The PDK used here is ASAP7 with modified .lib files: the timing, capacitance and power values were changed, while the .lef, .gds and wire RC files are unchanged. All results below are for the modified .lib, and differ from what the original PDK gives.

### src/rtl/addsub_pkg.sv
// rtl/addsub_pkg.sv - shared state encoding and default sizing for serial_addsub16
package addsub_pkg;

    typedef enum logic [1:0] {
        IDLE = 2'd0,
        RUN  = 2'd1,
        DONE = 2'd2
    } state_t;

    localparam int DEF_WIDTH = 16;
    localparam int DEF_DIGIT = 4;

endpackage

### src/rtl/digit_adder.sv
// rtl/digit_adder.sv - DIGIT-bit ripple-carry adder slice with carry in/out
module digit_adder #(
    parameter int DIGIT = 4
) (
    input  logic [DIGIT-1:0] a,
    input  logic [DIGIT-1:0] b,
    input  logic             cin,
    output logic [DIGIT-1:0] sum,
    output logic             cout
);

    logic c;

    always_comb begin
        c   = cin;
        sum = '0;
        for (int i = 0; i < DIGIT; i++) begin
            sum[i] = a[i] ^ b[i] ^ c;
            c      = (a[i] & b[i]) | (c & (a[i] ^ b[i]));
        end
        cout = c;
    end

endmodule

### src/rtl/serial_addsub16.sv
// rtl/serial_addsub16.sv - digit-serial add/subtract unit; optional ovf output via ADDSUB_OVF_EN
module serial_addsub16
    import addsub_pkg::*;
#(
    parameter int WIDTH = DEF_WIDTH,
    parameter int DIGIT = DEF_DIGIT
) (
    input  logic             clk,
    input  logic             rst_n,
    input  logic             start,
    input  logic             sub,
    input  logic [WIDTH-1:0] a,
    input  logic [WIDTH-1:0] b,
    input  logic             cin,
    output logic             ready,
    output logic             busy,
    output logic             done,
    output logic [WIDTH-1:0] s,
    output logic             cout
`ifdef ADDSUB_OVF_EN
    ,
    output logic             ovf
`endif
);

    localparam int STEPS = WIDTH / DIGIT;
    localparam int CW    = (STEPS > 1) ? $clog2(STEPS) : 1;

    state_t          state, next_state;
    logic [CW-1:0]   cnt;
    logic [WIDTH-1:0] a_q, b_q;
    logic            carry;
    logic [DIGIT-1:0] d_sum;
    logic            d_cout;
    logic            last;

    // Operands shift right each RUN cycle so the live slice is always in the low digit.
    digit_adder #(.DIGIT(DIGIT)) u_digit (
        .a    (a_q[DIGIT-1:0]),
        .b    (b_q[DIGIT-1:0]),
        .cin  (carry),
        .sum  (d_sum),
        .cout (d_cout)
    );

    assign last  = (cnt == CW'(STEPS - 1));
    assign ready = (state == IDLE);
    assign busy  = (state == RUN);

    always_comb begin
        next_state = state;
        case (state)
            IDLE:    if (start) next_state = RUN;
            RUN:     if (last) next_state = DONE;
            DONE:    next_state = IDLE;
            default: next_state = IDLE;
        endcase
    end

    always_ff @(posedge clk) begin
        if (!rst_n) begin
            state <= IDLE;
            cnt   <= '0;
            a_q   <= '0;
            b_q   <= '0;
            carry <= 1'b0;
            s     <= '0;
            cout  <= 1'b0;
            done  <= 1'b0;
`ifdef ADDSUB_OVF_EN
            ovf   <= 1'b0;
`endif
        end else begin
            state <= next_state;
            done  <= (state == DONE);
            case (state)
                IDLE: begin
                    if (start) begin
                        a_q   <= a;
                        b_q   <= b ^ {WIDTH{sub}};
                        carry <= cin ^ sub;
                        cnt   <= '0;
                    end
                end
                RUN: begin
                    a_q                  <= a_q >> DIGIT;
                    b_q                  <= b_q >> DIGIT;
                    carry                <= d_cout;
                    s[cnt*DIGIT +: DIGIT] <= d_sum;
                    cnt                  <= cnt + 1'b1;
                    if (last) begin
                        cout <= d_cout;
`ifdef ADDSUB_OVF_EN
                        // Carry into the MSB is recovered from the MSB sum bit and its operands.
                        ovf  <= a_q[DIGIT-1] ^ b_q[DIGIT-1] ^ d_sum[DIGIT-1] ^ d_cout;
`endif
                    end
                end
                default: ;
            endcase
        end
    end

endmodule
### config.mk
export PLATFORM = asap7
export DESIGN_NAME = serial_addsub16
export DESIGN_NICKNAME = d
export VERILOG_FILES = /design/src/rtl/addsub_pkg.sv /design/src/rtl/digit_adder.sv /design/src/rtl/serial_addsub16.sv
export SDC_FILE = /design/constraint.sdc
export NUM_CORES = 1
export LEC_CHECK = 0
export ABC_AREA = 1
export BC_NLDM_LIB_FILES = /design/modified/asap7sc7p5t_AO_RVT_FF_nldm_211120.lib /design/modified/asap7sc7p5t_INVBUF_RVT_FF_nldm_220122.lib /design/modified/asap7sc7p5t_OA_RVT_FF_nldm_211120.lib /design/modified/asap7sc7p5t_SIMPLE_RVT_FF_nldm_211120.lib /design/modified/asap7sc7p5t_SEQ_RVT_FF_nldm_220123.lib
export BUFFER_PORTS_ARGS = -buffer_cell BUFx2_ASAP7_75t_R
export CORE_AREA = 1 1 9.9 10.1
export CORNER = BC
export CTS_CLUSTER_SIZE = 14
export DETAILED_ROUTE_END_ITERATION = 12
export DIE_AREA = 0 0 10.9 11.1
export PLACE_DENSITY = 0.81
export SYNTH_ARGS = -nofsm -noshare
export SYNTH_HDL_FRONTEND = slang
export SYNTH_SLANG_ARGS = --single-unit
### constraint.sdc
# times in ps, capacitances in fF
create_clock -name clk -period 180 [get_ports clk]
set_clock_uncertainty 20 [all_clocks]
set_input_delay 27 -clock clk [delete_from_list [all_inputs] [get_ports clk]]
set_output_delay 27 -clock clk [all_outputs]
set_load 1 [all_outputs]
### asap7_excerpts/config.mk
# Some lines of asap7/config.mk
# The design's config.mk overrides what is set with ?=.
export DONT_USE_CELLS          = *x1p*_ASAP7* *xp*_ASAP7*
export DONT_USE_CELLS          += SDF* ICG*
export IO_PLACER_H             ?= M4
export IO_PLACER_V             ?= M5
export PLACE_DENSITY ?= 0.60
export MIN_ROUTING_LAYER       ?= M2
export MIN_CLK_ROUTING_LAYER   ?= M4
export MAX_ROUTING_LAYER       ?= M7
### asap7_excerpts/tech.lef
# Some lines of asap7/lef/asap7_tech_1x_201209.lef
LAYER M2
  TYPE ROUTING ;
  DIRECTION HORIZONTAL ;
  WIDTH 0.018 ;
  PITCH 0.045 0.036 ;
END M2
LAYER M3
  TYPE ROUTING ;
  DIRECTION VERTICAL ;
  PITCH 0.036 ;
  WIDTH 0.018 ;
END M3
LAYER M4
  TYPE ROUTING ;
  DIRECTION HORIZONTAL ;
  PITCH 0.048 ;
  WIDTH 0.024 ;
END M4
LAYER M5
  TYPE ROUTING ;
  DIRECTION VERTICAL ;
  PITCH 0.048 ;
  WIDTH 0.024 ;
END M5
LAYER M6
  TYPE ROUTING ;
  DIRECTION HORIZONTAL ;
  PITCH 0.064 ;
  WIDTH 0.032 ;
END M6
LAYER M7
  TYPE ROUTING ;
  DIRECTION VERTICAL ;
  PITCH 0.064 ;
  WIDTH 0.032 ;
  TYPE ROUTING ;
  DIRECTION VERTICAL ;
END M7
# Some lines of asap7/lef/asap7sc7p5t_28_R_1x_220121a.lef
SITE asap7sc7p5t
  CLASS CORE ;
  SIZE 0.054 BY 0.270 ;
END asap7sc7p5t
### asap7_excerpts/setRC.tcl
# Some lines of asap7/setRC.tcl
# Resistance in kohm and capacitance in fF, per um of wire. Final timing uses extracted values instead.
set_layer_rc -layer M2 -resistance 4.62311E-02 -capacitance 1.84542E-01
set_layer_rc -layer M3 -resistance 3.63251E-02 -capacitance 1.53955E-01
set_layer_rc -layer M4 -resistance 2.03083E-02 -capacitance 1.89434E-01
set_layer_rc -layer M5 -resistance 1.93005E-02 -capacitance 1.71593E-01
set_layer_rc -layer M6 -resistance 1.18619E-02 -capacitance 1.76146E-01
set_layer_rc -layer M7 -resistance 1.25311E-02 -capacitance 1.47030E-01
set_wire_rc -signal -resistance 3.23151E-02 -capacitance 1.73323E-01
set_wire_rc -clock -resistance 5.13971E-02 -capacitance 1.44549E-01
### asap7_excerpts/modified/cells.lib
/* modified .lib: these are not the original PDK's values */
/* Excerpt of the modified library that the flow read. Cells: for some kinds of gate, the type with
   the most instances after synthesis of the first run. Some cells of the worst setup path after
   layout of the first run are included. Some of that path's arcs have their delay table, with only
   the index points near the path's slews and loads. Of an arc's conditions, only those that set its
   delay on the path are kept. The other tables are samples, cut to their first index points. All
   files have the units and conditions of the first. Other cells, attributes and tables are omitted.
   */
/* /design/modified/asap7sc7p5t_AO_RVT_FF_nldm_211120.lib (modified) */
library (asap7sc7p5t_AO_RVT_FF_nldm_211120) {
  delay_model : table_lookup;
  capacitive_load_unit (1,ff);
  leakage_power_unit : "1pW";
  time_unit : "1ps";
  voltage_unit : "1V";
  input_threshold_pct_fall : 50;
  input_threshold_pct_rise : 50;
  nom_voltage : 0.77;
  output_threshold_pct_fall : 50;
  output_threshold_pct_rise : 50;
  slew_lower_threshold_pct_fall : 10;
  slew_lower_threshold_pct_rise : 10;
  slew_upper_threshold_pct_fall : 90;
  slew_upper_threshold_pct_rise : 90;
  lu_table_template (delay_template_7x7_x1) {
    variable_1 : input_net_transition;
    variable_2 : total_output_net_capacitance;
  }
  power_lut_template (power_template_7x7_x1) {
    variable_1 : input_transition_time;
    variable_2 : total_output_net_capacitance;
  }
  cell (AOI21x1_ASAP7_75t_R) {
    area : 0.11664;
    leakage_power () {
      value : 78.3688;
    }
    pin (Y) {
      direction : output;
      function : "(!A1 * !B) + (!A2 * !B)";
      timing () {
        related_pin : "A2";
        timing_sense : negative_unate;
        timing_type : combinational;
        cell_rise (delay_template_7x7_x1) {
          index_1 ("5, 10");
          index_2 ("0.36, 0.72, 1.44, 2.88");
          values ( \
            "3.4419, 3.93949, 4.90773, 6.83233", \
            "4.03809, 4.56324, 5.54466, 7.46762" \
          );
        }
      }
      internal_power () {
        related_pin : "B";
        when : "(!A1 * !A2)";
        rise_power (power_template_7x7_x1) {
          index_1 ("5, 10, 20");
          index_2 ("0.36, 0.72");
          values ( \
            "0.61712, 0.626206", \
            "0.606735, 0.611775", \
            "0.6148, 0.616603" \
          );
        }
      }
    }
    pin (A1) {
      direction : input;
      capacitance : 1.1778;
    }
    pin (A2) {
      direction : input;
      capacitance : 1.03528;
    }
    pin (B) {
      direction : input;
      capacitance : 1.17954;
    }
  }
}
/* /design/modified/asap7sc7p5t_INVBUF_RVT_FF_nldm_220122.lib (modified) */
library (asap7sc7p5t_INVBUF_RVT_FF_nldm_211120) {
  lu_table_template (delay_template_7x7_x1) {
    variable_1 : input_net_transition;
    variable_2 : total_output_net_capacitance;
  }
  cell (BUFx3_ASAP7_75t_R) {
    area : 0.08748;
    leakage_power () {
      value : 84.8023;
    }
    pin (Y) {
      direction : output;
      function : "A";
      timing () {
        related_pin : "A";
        timing_sense : positive_unate;
        timing_type : combinational;
        cell_fall (delay_template_7x7_x1) {
          index_1 ("10, 20");
          index_2 ("2.88, 5.76");
          values ( \
            "9.39449, 11.0473", \
            "11.2736, 12.9296" \
          );
        }
      }
    }
    pin (A) {
      direction : input;
      capacitance : 0.700448;
    }
  }
  cell (INVx1_ASAP7_75t_R) {
    area : 0.04374;
    leakage_power () {
      value : 19.2436;
    }
    pin (Y) {
      direction : output;
      function : "!A";
      timing () {
        related_pin : "A";
        timing_sense : negative_unate;
        timing_type : combinational;
        cell_fall (delay_template_7x7_x1) {
          index_1 ("10, 20, 40");
          index_2 ("1.44, 2.88, 5.76");
          values ( \
            "4.12709, 5.91224, 9.34679", \
            "5.2833, 7.46663, 11.0496", \
            "6.76868, 9.72104, 14.1699" \
          );
        }
      }
    }
    pin (A) {
      direction : input;
      capacitance : 0.724739;
    }
  }
}
/* /design/modified/asap7sc7p5t_SIMPLE_RVT_FF_nldm_211120.lib (modified) */
library (asap7sc7p5t_SIMPLE_RVT_FF_nldm_250407) {
  lu_table_template (delay_template_7x7) {
    variable_1 : input_net_transition;
    variable_2 : total_output_net_capacitance;
  }
  power_lut_template (power_template_7x7) {
    variable_1 : input_transition_time;
    variable_2 : total_output_net_capacitance;
  }
  cell (AND3x1_ASAP7_75t_R) {
    area : 0.08748;
    cell_leakage_power : 43.848;
    leakage_power () {
      value : 43.848;
    }
    pin (Y) {
      direction : output;
      function : "(A * B * C)";
      timing () {
        related_pin : "A";
        timing_sense : positive_unate;
        timing_type : combinational;
        cell_rise (delay_template_7x7) {
          index_1 ("5, 10, 20");
          index_2 ("0.72, 1.44");
          values ( \
            "14.912, 17.3356", \
            "16.1008, 18.5109", \
            "18.4573, 20.8801" \
          );
        }
      }
    }
    pin (A) {
      direction : input;
      capacitance : 0.685988;
    }
    pin (B) {
      direction : input;
      capacitance : 0.643069;
    }
    pin (C) {
      direction : input;
      capacitance : 0.677688;
    }
  }
  cell (FAx1_ASAP7_75t_R) {
    area : 0.20412;
    cell_leakage_power : 74.1693;
    leakage_power () {
      value : 74.1693;
    }
    pin (CON) {
      direction : output;
      function : "(!A * !B) + (!A * !CI) + (!B * !CI)";
      timing () {
        related_pin : "CI";
        timing_sense : negative_unate;
        timing_type : combinational;
        when : "(!A * B)";
        cell_rise (delay_template_7x7) {
          index_1 ("5, 10, 20, 40");
          index_2 ("0.72, 1.44, 2.88");
          values ( \
            "10.7798, 13.8856, 19.9426", \
            "11.9202, 15.046, 21.1465", \
            "14.3855, 17.4974, 23.6042", \
            "18.4301, 22.2141, 28.6841" \
          );
        }
      }
    }
    pin (SN) {
      direction : output;
      function : "(A * B * !CI) + (A * !B * CI) + (!A * B * CI) + (!A * !B * !CI)";
      timing () {
        related_pin : "CON";
        timing_sense : negative_unate;
        timing_type : combinational_fall;
        when : "(A * B * !CI)";
        cell_fall (delay_template_7x7) {
          index_1 ("10, 20, 40, 80");
          index_2 ("0.72, 1.44");
          values ( \
            "6.96303, 8.84728", \
            "8.79584, 11.1827", \
            "11.0628, 14.2674", \
            "13.7746, 18.0268" \
          );
        }
      }
    }
    pin (A) {
      direction : input;
      capacitance : 1.83895;
    }
    pin (B) {
      direction : input;
      capacitance : 2.01778;
    }
    pin (CI) {
      direction : input;
      capacitance : 1.48616;
    }
  }
  cell (NAND2x1_ASAP7_75t_R) {
    area : 0.08748;
    cell_leakage_power : 51.8462;
    leakage_power () {
      value : 51.8462;
    }
    pin (Y) {
      direction : output;
      function : "(!A) + (!B)";
      timing () {
        related_pin : "A";
        timing_sense : negative_unate;
        timing_type : combinational;
        cell_rise (delay_template_7x7) {
          index_1 ("5, 10, 20");
          index_2 ("0.72, 1.44");
          values ( \
            "5.89375, 7.41547", \
            "7.13942, 8.67023", \
            "9.34367, 11.1651" \
          );
        }
      }
    }
    pin (A) {
      direction : input;
      capacitance : 0.744496;
    }
    pin (B) {
      direction : input;
      capacitance : 0.745579;
    }
  }
  cell (NOR2x1_ASAP7_75t_R) {
    area : 0.08748;
    cell_leakage_power : 27.065;
    leakage_power () {
      value : 27.065;
    }
    pin (Y) {
      direction : output;
      function : "(!A * !B)";
      timing () {
        related_pin : "A";
        timing_sense : negative_unate;
        timing_type : combinational;
        cell_rise (delay_template_7x7) {
          index_1 ("5, 10, 20");
          index_2 ("0.72, 1.44, 2.88");
          values ( \
            "5.62883, 7.19599, 10.2612", \
            "6.63989, 8.25707, 11.3376", \
            "7.94246, 9.87059, 13.2935" \
          );
        }
      }
    }
    pin (A) {
      direction : input;
      capacitance : 1.03497;
    }
    pin (B) {
      direction : input;
      capacitance : 1.04898;
    }
  }
  cell (OR2x2_ASAP7_75t_R) {
    area : 0.08748;
    cell_leakage_power : 71.5553;
    leakage_power () {
      value : 71.5553;
    }
    pin (Y) {
      direction : output;
      function : "(A) + (B)";
    }
    pin (A) {
      direction : input;
      capacitance : 0.591343;
    }
    pin (B) {
      direction : input;
      capacitance : 0.589203;
    }
  }
  cell (OR3x1_ASAP7_75t_R) {
    area : 0.08748;
    pin (Y) {
      direction : output;
      function : "(A) + (B) + (C)";
      timing () {
        related_pin : "B";
        timing_sense : positive_unate;
        timing_type : combinational;
        cell_fall (delay_template_7x7) {
          index_1 ("5, 10, 20");
          index_2 ("0.72, 1.44");
          values ( \
            "11.9145, 13.5045", \
            "12.5704, 14.1562", \
            "13.9344, 15.5189" \
          );
        }
      }
    }
    pin (A) {
      direction : input;
      capacitance : 0.673306;
    }
    pin (B) {
      direction : input;
      capacitance : 0.631583;
    }
    pin (C) {
      direction : input;
      capacitance : 0.665656;
    }
  }
  cell (XOR2x2_ASAP7_75t_R) {
    area : 0.16038;
    cell_leakage_power : 132.485;
    leakage_power () {
      value : 132.485;
    }
    pin (Y) {
      direction : output;
      function : "(A * !B) + (!A * B)";
      timing () {
        related_pin : "A";
        timing_sense : non_unate;
        timing_type : combinational;
        cell_rise (delay_template_7x7) {
          index_1 ("5, 10");
          index_2 ("1.44, 2.88, 5.76");
          values ( \
            "15.7255, 17.4855, 20.4814", \
            "16.7244, 18.4872, 21.4825" \
          );
        }
      }
      internal_power () {
        related_pin : "B";
        rise_power (power_template_7x7) {
          index_1 ("5, 10, 20");
          index_2 ("1.44, 2.88");
          values ( \
            "1.58837, 1.60496", \
            "1.57333, 1.59327", \
            "1.56481, 1.58351" \
          );
        }
      }
    }
    pin (A) {
      direction : input;
      capacitance : 0.866369;
    }
    pin (B) {
      direction : input;
      capacitance : 0.941114;
    }
  }
}
/* /design/modified/asap7sc7p5t_SEQ_RVT_FF_nldm_220123.lib (modified) */
library (asap7sc7p5t_SEQ_RVT_FF_nldm_220123) {
  lu_table_template (delay_template_7x7) {
    variable_1 : input_net_transition;
    variable_2 : total_output_net_capacitance;
  }
  power_lut_template (passive_power_template_7x1) {
    variable_1 : input_transition_time;
  }
  cell (DFFHQNx1_ASAP7_75t_R) {
    area : 0.2916;
    leakage_power () {
      value : 96.4467;
    }
    pin (QN) {
      direction : output;
      function : "IQN";
      timing () {
        related_pin : "CLK";
        timing_sense : non_unate;
        timing_type : rising_edge;
        cell_rise (delay_template_7x7) {
          index_1 ("20, 40, 80");
          index_2 ("1.44, 2.88, 5.76");
          values ( \
            "28.8575, 32.6695, 39.0522", \
            "31.4558, 35.2665, 41.6484", \
            "34.8324, 38.6439, 45.0267" \
          );
        }
      }
    }
    pin (CLK) {
      direction : input;
      capacitance : 0.54811;
      internal_power () {
        when : "(!D * !QN)";
        fall_power (passive_power_template_7x1) {
          index_1 ("5, 10");
          values ( \
            "0.737237, 0.731286" \
          );
        }
      }
    }
    pin (D) {
      direction : input;
      capacitance : 0.652417;
    }
    ff (IQN,IQNN) {
      clocked_on : "CLK";
      next_state : "!D";
    }
  }
}
# results with the modified .lib
==> The excerpt's cells in the synthesized netlist of the first run <==
{ "synth_cell_usage": {"columns": ["cell_type", "count", "area_um2"], "rows": [
  ["AOI21x1", 93, 10.848],
  ["DFFHQNx1", 55, 16.038],
  ["INVx1", 53, 2.318],
  ["NOR2x1", 26, 2.274],
  ["NAND2x1", 20, 1.750],
  ["OR2x2", 18, 1.575],
  ["XOR2x2", 17, 2.726],
  ["OR3x1", 17, 1.487],
  ["BUFx3", 9, 0.787],
  ["FAx1", 4, 0.816],
  ["AND3x1", 1, 0.087],
  ["types not in the excerpt (8)", 33, 3.383],
  ["total", 346, 44.090]
]} }

==> Cell delays on the worst setup path of the routed design of the first run <==
With extracted wires. A load is pins plus wire; the timer also models wire resistance, so a delay can differ from the table's value at that load.
{ "layout_path_start": {"path_kind": "reg2reg", "launch_clk_at_ps": 27.5} }
{ "layout_path_arcs": {"columns": ["cell_type", "pins", "edge_in_out", "input_wire_delay_ps", "input_slew_ps", "output_load_fF", "arc_delay_ps"], "rows": [
  ["DFFHQNx1", "CLK -> QN", "rise -> rise", 0.0, 27.1, 2.91, 33.5],
  ["FAx1", "B -> CON", "rise -> fall", 0.2, 18.4, 1.63, 15.9],
  ["FAx1", "CI -> CON", "fall -> rise", 0.1, 20.7, 0.80, 14.9],
  ["INVx1", "A -> Y", "rise -> fall", 0.0, 22.1, 1.53, 5.5],
  ["FAx1", "CI -> CON", "fall -> rise", 0.1, 6.8, 0.81, 11.6],
  ["INVx1", "A -> Y", "rise -> fall", 0.0, 20.3, 1.88, 5.9],
  ["FAx1", "A -> CON", "fall -> rise", 0.1, 7.6, 1.77, 16.2],
  ["FAx1", "CON -> SN", "rise -> fall", 0.0, 27.8, 0.74, 9.8],
  ["BUFx3", "A -> Y", "fall -> fall", 0.1, 15.5, 3.13, 10.5],
  ["OR3x1", "B -> Y", "fall -> fall", 0.3, 5.6, 1.08, 12.7],
  ["AOI21x1", "A2 -> Y", "fall -> rise", 0.1, 6.5, 0.83, 4.3]
]} }
{ "layout_path_end": {"t_arrival_ps": 169.3, "required_time_ps": 181.6, "setup_slack_ps": 12.2} }

# results with the modified .lib
==> results of run 1 <==
[flip-flops by register name, summed over array words and instances (netlist names)]
| register | count |
|---|---|
| a_q | 16 |
| cnt | 2 |
| carry | 1 |
| s | 16 |
| cout | 1 |
| b_q | 16 |
| done | 1 |
| state | 2 |
[kinds of logic (layout without fill, tap and decap cells)]
family          after synthesis  count (layout)  synth area share [%]
xor+xnor                     17              17                 6.184
buf+inv                      77             198                 10.98
compound gates              109             109                 27.78
fa+ha+maj                     4               4                 1.852
flops                        55              55                 36.38
simple gates                 84              84                 16.83
[worst reg2reg max path, stage by stage, from the launching register on]
cell and delay, ps:
DFFHQNx1 34, FAx1 16, FAx1 15, INVx1 6, FAx1 12, INVx1 6
FAx1 26, BUFx3 11, OR3x1 13, AOI21x1 4
[worst min-delay path by stage]
stage,from,endpoint,slack (ps),cells after the start
after floorplan,a_q[3],a_q[3],6,2
after global placement,a_q[1],a_q[1],7,2
after detailed placement,a_q[2],a_q[2],7,2
after CTS,rst_n,done,0.07,4
after global routing,b[2],b_q[2],0.4,5
final,b[2],b_q[2],2,5
[report_power, final]
part / switching, mW / internal, mW
clock network: 0.177 / 0.0869
registers: 0.0185 / 0.500
logic: 0.138 / 0.209
[repair_timing]
| action | 4_1_cts | 5_1_grt |
|---|---|---|
| resized for setup | 0 | 0 |
| setup buffers | 1 | 0 |
| setup endpoints to repair | 3 | 0 |
| hold buffers | 67 | 1 |
| hold endpoints to repair | 35 | 1 |
[per-stage QoR]
stage          hold slack, ps  util, %
2_1_floorplan           6.217        -
3_3_place_gp            6.899    61.59
3_5_place_dp            7.270    61.59
4_1_cts               0.06878    69.03
5_1_grt                0.4161    69.12
6_report                1.737    69.12
[final cells by class]
| cell class | instances | area [sq um] |
|---|---|---|
| fill | 399 | 24.36 |
| multi-input combinational | 214 | 23.21 |
| sequential | 55 | 16.04 |
| timing repair buffer | 134 | 9.973 |
| inverter | 56 | 2.493 |
| tap | 66 | 1.925 |
| clock inverter | 3 | 0.5395 |
| clock buffer | 5 | 0.3645 |
[cells in the mapped netlist (all sizes together)]
cell type  instances
AND3               1
FA                 4
OR2               18
AOI21             93
OR4                1
NAND2             21
INV               56
NOR2              26
DFFHQN            55
AO21              16
XOR2              17
OR3               17
BUF               21
[metal layers]
metal / vias to the layer above / global-route usage, %
M1: 1321 / -
M2: 1565 / 15.31
M3: 111 / 17.91
M4: 33 / 2.398
M5: 0 / 2.538
M6: 0 / 0
M7: - / 0
==> summary.md, run 1 <==
| Metric | Value |
|---|---|
| Status | `finished clean` |
| IR drop worst, VDD | `around 6.6 mV` |
| Clock root buffer | `BUFx2` |
| Num CTS Buffers | `5` |
| Crit path DAT | `169 ps` |
| CP Depth | `9` |
| Routed length per instance | `roughly 1.4 um` |
| Synth warn | `1` |
| I/O pin count | `57` |
| Crit path capture type | `flip-flop` |
| H-tree depth | `2` |
| Worst EP required | `182 ps` |
| Number of nets with antenna violations after routing | `0` |
| Mean area per synthesized cell | `between 0.1 and 0.15 sq um` |
| GR Overflow Total | `0` |
| Worst-skew pair later-pin latency | `~28 ps` |
| Setup_tns | `0 ps` |
| DR vias | `a little over 3,000` |
| DRT Pass-1 Iters | `4` |
| Most used cell, CP | `FAx1` |
| Post-DP HPWL | `495 um` |
| Worst setup path end | `s[3]` |
| Final non-filler cell total | `533` |
| Syn nets | `387` |
| Pre-CTS WS | `-0.3958 ps` |
| Reg2reg end | `s[3]` |
| Placed Area | `48.60 sq um` |
| Max stage delay on crit path | `34 ps` |
| Pwr Total | `1.129 mW` |
| Period utilization | `93.21%` |
| Cell family with most CP delay | `adder cells` |
| Slew at the pin closest to its max-slew limit | `89.62 ps` |
| Top cells by area, synth | `DFFHQNx1 (36%), AOI21x1 (25%), XOR2x2 (6.2%)` |
| Syn-to-layout area delta | `23.71%` |
| Unrepaired setup endpoints after global routing | `false` |
| Core area | `78.91 sq um` |
| Drt total wl | `727 um` |
| CTS tree | `built` |
| Post-synth top area share | `a little over a third` |
| #FFs+latches synth | `55` |
| Top Layer Used | `M5` |
| Final Max Slew Viols | `0` |
| WL M3 | `slightly below 400 um` |
| Vias in the first global route | `3,176` |
| First-pass GRT wire length | `roughly 1.3 mm` |
| Port Buf Inserts | `56` |
| Die height | `11.10 um` |
| Initial DRC Count | `62` |
| Setup violations, final | `0` |
| Reg2reg path depth | `9` |
| Worst hold path class | `primary input to flip-flop` |
| Row count | `33` |
| Most frequent cells in the layout | `BUFx2 (129), AOI21x1 (93), DFFHQNx1 (55), INVx1 (53), NOR2x1 (26)` |
| Power per cell area | `20,690 mW/mm^2` |
| Slowest-stage cell, CP | `DFFHQNx1` |
| Clock Tree Buf Depth | `2` |
| Crit. Startpoint | `b_q[0]` |
| Residual DRC | `0` |
| FF-to-FF Start | `b_q[0]` |
| Overall routing resource usage | `a little under 8%` |
| Worst reg2reg setup slack | `12 ps` |
| Syn Std Cell Area | `44.09 sq um` |
| Die footprint | `~120 sq um` |
| Commonest non-fill, non-tap cell in the layout | `BUFx2` |
| Ratio of cells with drive above 1 in the final layout | `38.76%` |
| Critical Path, Cell by Cell | `FAx1 -> FAx1 -> INVx1 -> FAx1 -> INVx1 -> FAx1 -> BUFx3 -> OR3x1 -> AOI21x1` |
| Static leakage | `roughly 23 nW` |
| Max Freq | `~6 GHz` |
| Seq/Total Area, Yosys | `36.38%` |
| Synth unique cells | `19` |
| DP Cell Count | `456` |
| Slew margin rel. | `71.99%` |
| Worst setup path category | `flip-flop to flip-flop` |
| Design Area, Final | `54.54 sq um` |
| Max Cap Violations | `0` |
| N_diodes | `0` |
| Initial core utilization | `55.88%` |
| Clock Sinks | `55` |
| Largest fanout on the critical path | `4` |
| Largest net degree at the start of global routing | `37` |
| Final setup margin | `12.22 ps` |
| Final #Nets | `approximately 500` |
| CP Launch Type | `flip-flop` |
| Hold Vio Cnt, Final | `0` |
| Synth area leader | `DFFHQNx1` |
| Buf/Inv on CP | `3` |
| Synth Instances | `346` |
| Gpl congestion | `0.5414` |
| Period minus WS final | `167.8 ps` |
| Die W | `between 10 and 15 um` |
| Clock Pin Slew Worst Setup and Hold Paths | `27 ps` |
| M4 WL | `41 um` |
| WL M2 | `258 um` |
| Vias per inst | `5.685` |
Power figures use the tool's default switching activity.
==> run 2, diff against run 1 <==
Settings changed: ABC_AREA 1 to default, CELL_PAD_IN_SITES_DETAIL_PLACEMENT from default to 0, CELL_PAD_IN_SITES_GLOBAL_PLACEMENT from default to 2, CORE_AREA 1 1 9.9 10.1 to 1 1 11.5 11.7, DIE_AREA 0 0 10.9 11.1 to 0 0 12.5 12.7, PLACE_DENSITY 0.81 to default, PLACE_DENSITY_LB_ADDON from default to 0.1.
Clock period 180 ps to 187 ps, I/O delays scaled along.
# results with the modified .lib
==> run 2 against run 1 <==
  * Critical endpoint is now s[15]
  * Via count decreased by 15%
  * Largest cell class unchanged
  * Die area increased by 31%
  * Non-clock buffer count decreased by 68
  * Sequential power decreased by 3%
  * Register-to-register slack about the same
  * Clock power decreased by 13%
  * Sequential cell count unchanged
  * Count of clock-buffer cells in the layout increased by 1
  * Sequential share of layout area increased by 6.7 points
  * Cell area decreased by 19%
  * First-iteration DRC count increased by 9.7%
  * Combinational power decreased by 26%
==> summary.md, run 2 <==
| Metric | Value |
|---|---|
| Hold buffers post-CTS | `4` |
| Power per cell area | `22,290 mW/mm^2` |
| Setup violations, final | `0` |
| Initial core utilization | `34.83%` |
| DR vias | `2,562` |
| Max Freq | `approximately 5.7 GHz` |
| Slew margin rel. | `78.26%` |
| Top-count cell post-synth | `DFFHQNx1` |
| Most frequent cells in the layout | `BUFx2 (67), DFFHQNx1 (55), INVx1 (53), OA211x2 (26), AND2x2 (25)` |
| First-pass GRT wire length | `~1.2 mm` |
| Critical Path, Cell by Cell | `FAx1 -> FAx1 -> INVx1 -> FAx1 -> INVx1 -> FAx1 -> NAND2x1 -> OA211x2` |
| Setup_tns | `0 ps` |
| Max stage delay on crit path | `38 ps` |
| Gpl congestion | `roughly 0.54` |
| Largest net degree at the start of global routing | `32` |
| H-tree depth | `2` |
| Worst hold path class | `primary input to flip-flop` |
| Clock Pin Slew Worst Setup and Hold Paths | `24 ps` |
| Static leakage | `19.40 nW` |
| Synth Instances | `between 200 and 300` |
| Status | `finished clean` |
| Syn Std Cell Area | `38.23 sq um` |
| Period utilization | `93.49%` |
| Hold_ws | `1.846 ps` |
| N_diodes | `0` |
| Largest registers | `a_q x16, b_q x16, s x16` |
| Largest fanout on the critical path | `3` |
| Vias per inst | `6.000` |
| Top cells by area, synth | `DFFHQNx1 (42%), OA211x2 (7.9%), XOR2x2 (7.1%)` |
| Filler cells | `602` |
| Die W | `roughly 13 um` |
| CTS tree | `built` |
| Die footprint | `158.8 sq um` |
| IR drop worst, VDD | `5.601 mV` |
| Row count | `39` |
| Drt total wl | `720 um` |
| Commonest non-fill, non-tap cell in the layout | `BUFx2` |
| Buf/Inv on CP | `2` |
| GR Overflow Total | `0` |
| Post-CTS sizing | `0` |
| Clock Sinks | `55` |
| Worst EP required | `between 150 and 200 ps` |
| Post-DP HPWL | `roughly 520 um` |
| Period minus WS final | `174.8 ps` |
| Residual DRC | `0` |
| Clock root buffer | `BUFx2` |
| Design Area, Final | `44.41 sq um` |
| Worst-skew pair later-pin latency | `27 ps` |
| Port Buf Inserts | `56` |
| Max Cap Violations | `0` |
| Ratio of cells with drive above 1 in the final layout | `45.27%` |
| Clock Tree Buf Depth | `2` |
| Placed Area | `around 43 sq um` |
| Most instantiated cells after synthesis | `DFFHQNx1 (55), INVx1 (53), OA211x2 (26), AND2x2 (25), NAND2x1 (24)` |
| Worst setup path category | `flip-flop to flip-flop` |
| Crit path capture type | `flip-flop` |
| CP Launch Type | `flip-flop` |
| Cell family with most CP delay | `adder cells` |
| Synth Flop Type | `DFFHQNx1` |
| Mean area per synthesized cell | `~0.13 sq um` |
| Synth area leader | `DFFHQNx1` |
| Initial DRC Count | `slightly below 70` |
| Overall routing resource usage | `5.725%` |
| Vias in the first global route | `2,435` |
| Die height | `12.70 um` |
| Syn nets | `about 340` |
| Synth async-reset ratio | `0%` |
| Slew at the pin closest to its max-slew limit | `69.57 ps` |
| Number of nets with antenna violations after routing | `0` |
| I/O pin count | `57` |
| Syn-to-layout area delta | `16.17%` |
| DRT Pass-1 Iters | `4` |
| Seq/Total Area, Yosys | `41.95%` |
| Post-synth top area share | `41.95%` |
| Slowest-stage cell, CP | `FAx1` |
| Most used cell, CP | `FAx1` |
| Synth warn | `1` |
| Core area | `109.7 sq um` |
| Num CTS Buffers | `5` |
| Postcts setup bufs | `0` |
| #FFs+latches synth | `55` |
| Crit path DAT | `178 ps` |
| Unrepaired setup endpoints after global routing | `false` |
| Routed length per instance | `approximately 1.7 um` |
| Hold Vio Cnt, Final | `0` |
| Final #Nets | `about 390` |
| Final Max Slew Viols | `0` |
| Synth unique cells | `23` |
[run 2: tightest hold or removal path, delay by kind of cell]
family          cells  cell delay, ps
compound gates      2              12
xor+xnor            1              11
buf+inv             1               6
[run 2: where the power goes]
part | total, mW | switching (mW) | leakage [nW] | internal (mW)
logic | 0.257 | 0.0963 | 13.4 | 0.160
clock network | 0.231 | 0.150 | 0.227 | 0.0817
registers | 0.502 | 0.0163 | 5.73 | 0.485
total | 0.990 | 0.262 | 19.4 | 0.727
[run 2: kinds of logic after synthesis]
logic type	share of synthesized area [%]
AO/OA/AOI/OAI	24.14
XOR/XNOR	7.132
adder cells (fa/ha/maj)	2.136
buffers and inverters	10.30
flip-flops	41.95
AND/OR/NAND/NOR	14.34
[run 2: path summary, 6_finish.rpt]
kind | from | to | slack, ps | cells past startpoint
setup reg to reg | b_q[0] | s[15] | 12 | 8
setup / recovery | b_q[0] | s[15] | 12 | 8
hold / removal | b[6] | b_q[6] | 2 | 4
hold reg to reg | b_q[8] | b_q[8] | 6 | 2
[run 2: cell type report]
class / count / area [sq um] / area share (%)
multi-input combinational: 166 / 18.25 / 41.10
sequential: 55 / 16.04 / 36.11
tap: 78 / 2.274 / 5.121
clock buffer: 6 / 0.4374 / 0.9849
timing repair buffer: 66 / 4.884 / 11.00
inverter: 54 / 2.377 / 5.351
clock inverter: 2 / 0.1458 / 0.3283
[run 2: per-stage QoR]
| stage | util [%] | worst slack (ps) | std cells | total power [mW] |
|---|---|---|---|---|
| after floorplan | - | 15.46 | 295 | 0.7223 |
| after global placement | 39.60 | 9.066 | 414 | 0.7754 |
| after detailed placement | 39.60 | 7.582 | 414 | 0.7754 |
| after CTS | 40.40 | 10.24 | 426 | 0.9987 |
| after global routing | 40.47 | 3.071 | 427 | 1.023 |
| final | 40.47 | 12.18 | 427 | 0.9897 |
[run 2: metal layers]
layer,GRT usage [%],wire length [um],vias to the layer above
M7,0,0,-
M6,0,0,0
M5,1.726,26,0
M4,2.104,49,30
M3,11.09,338,110
M2,13.15,306,1347
M1,-,-,1075
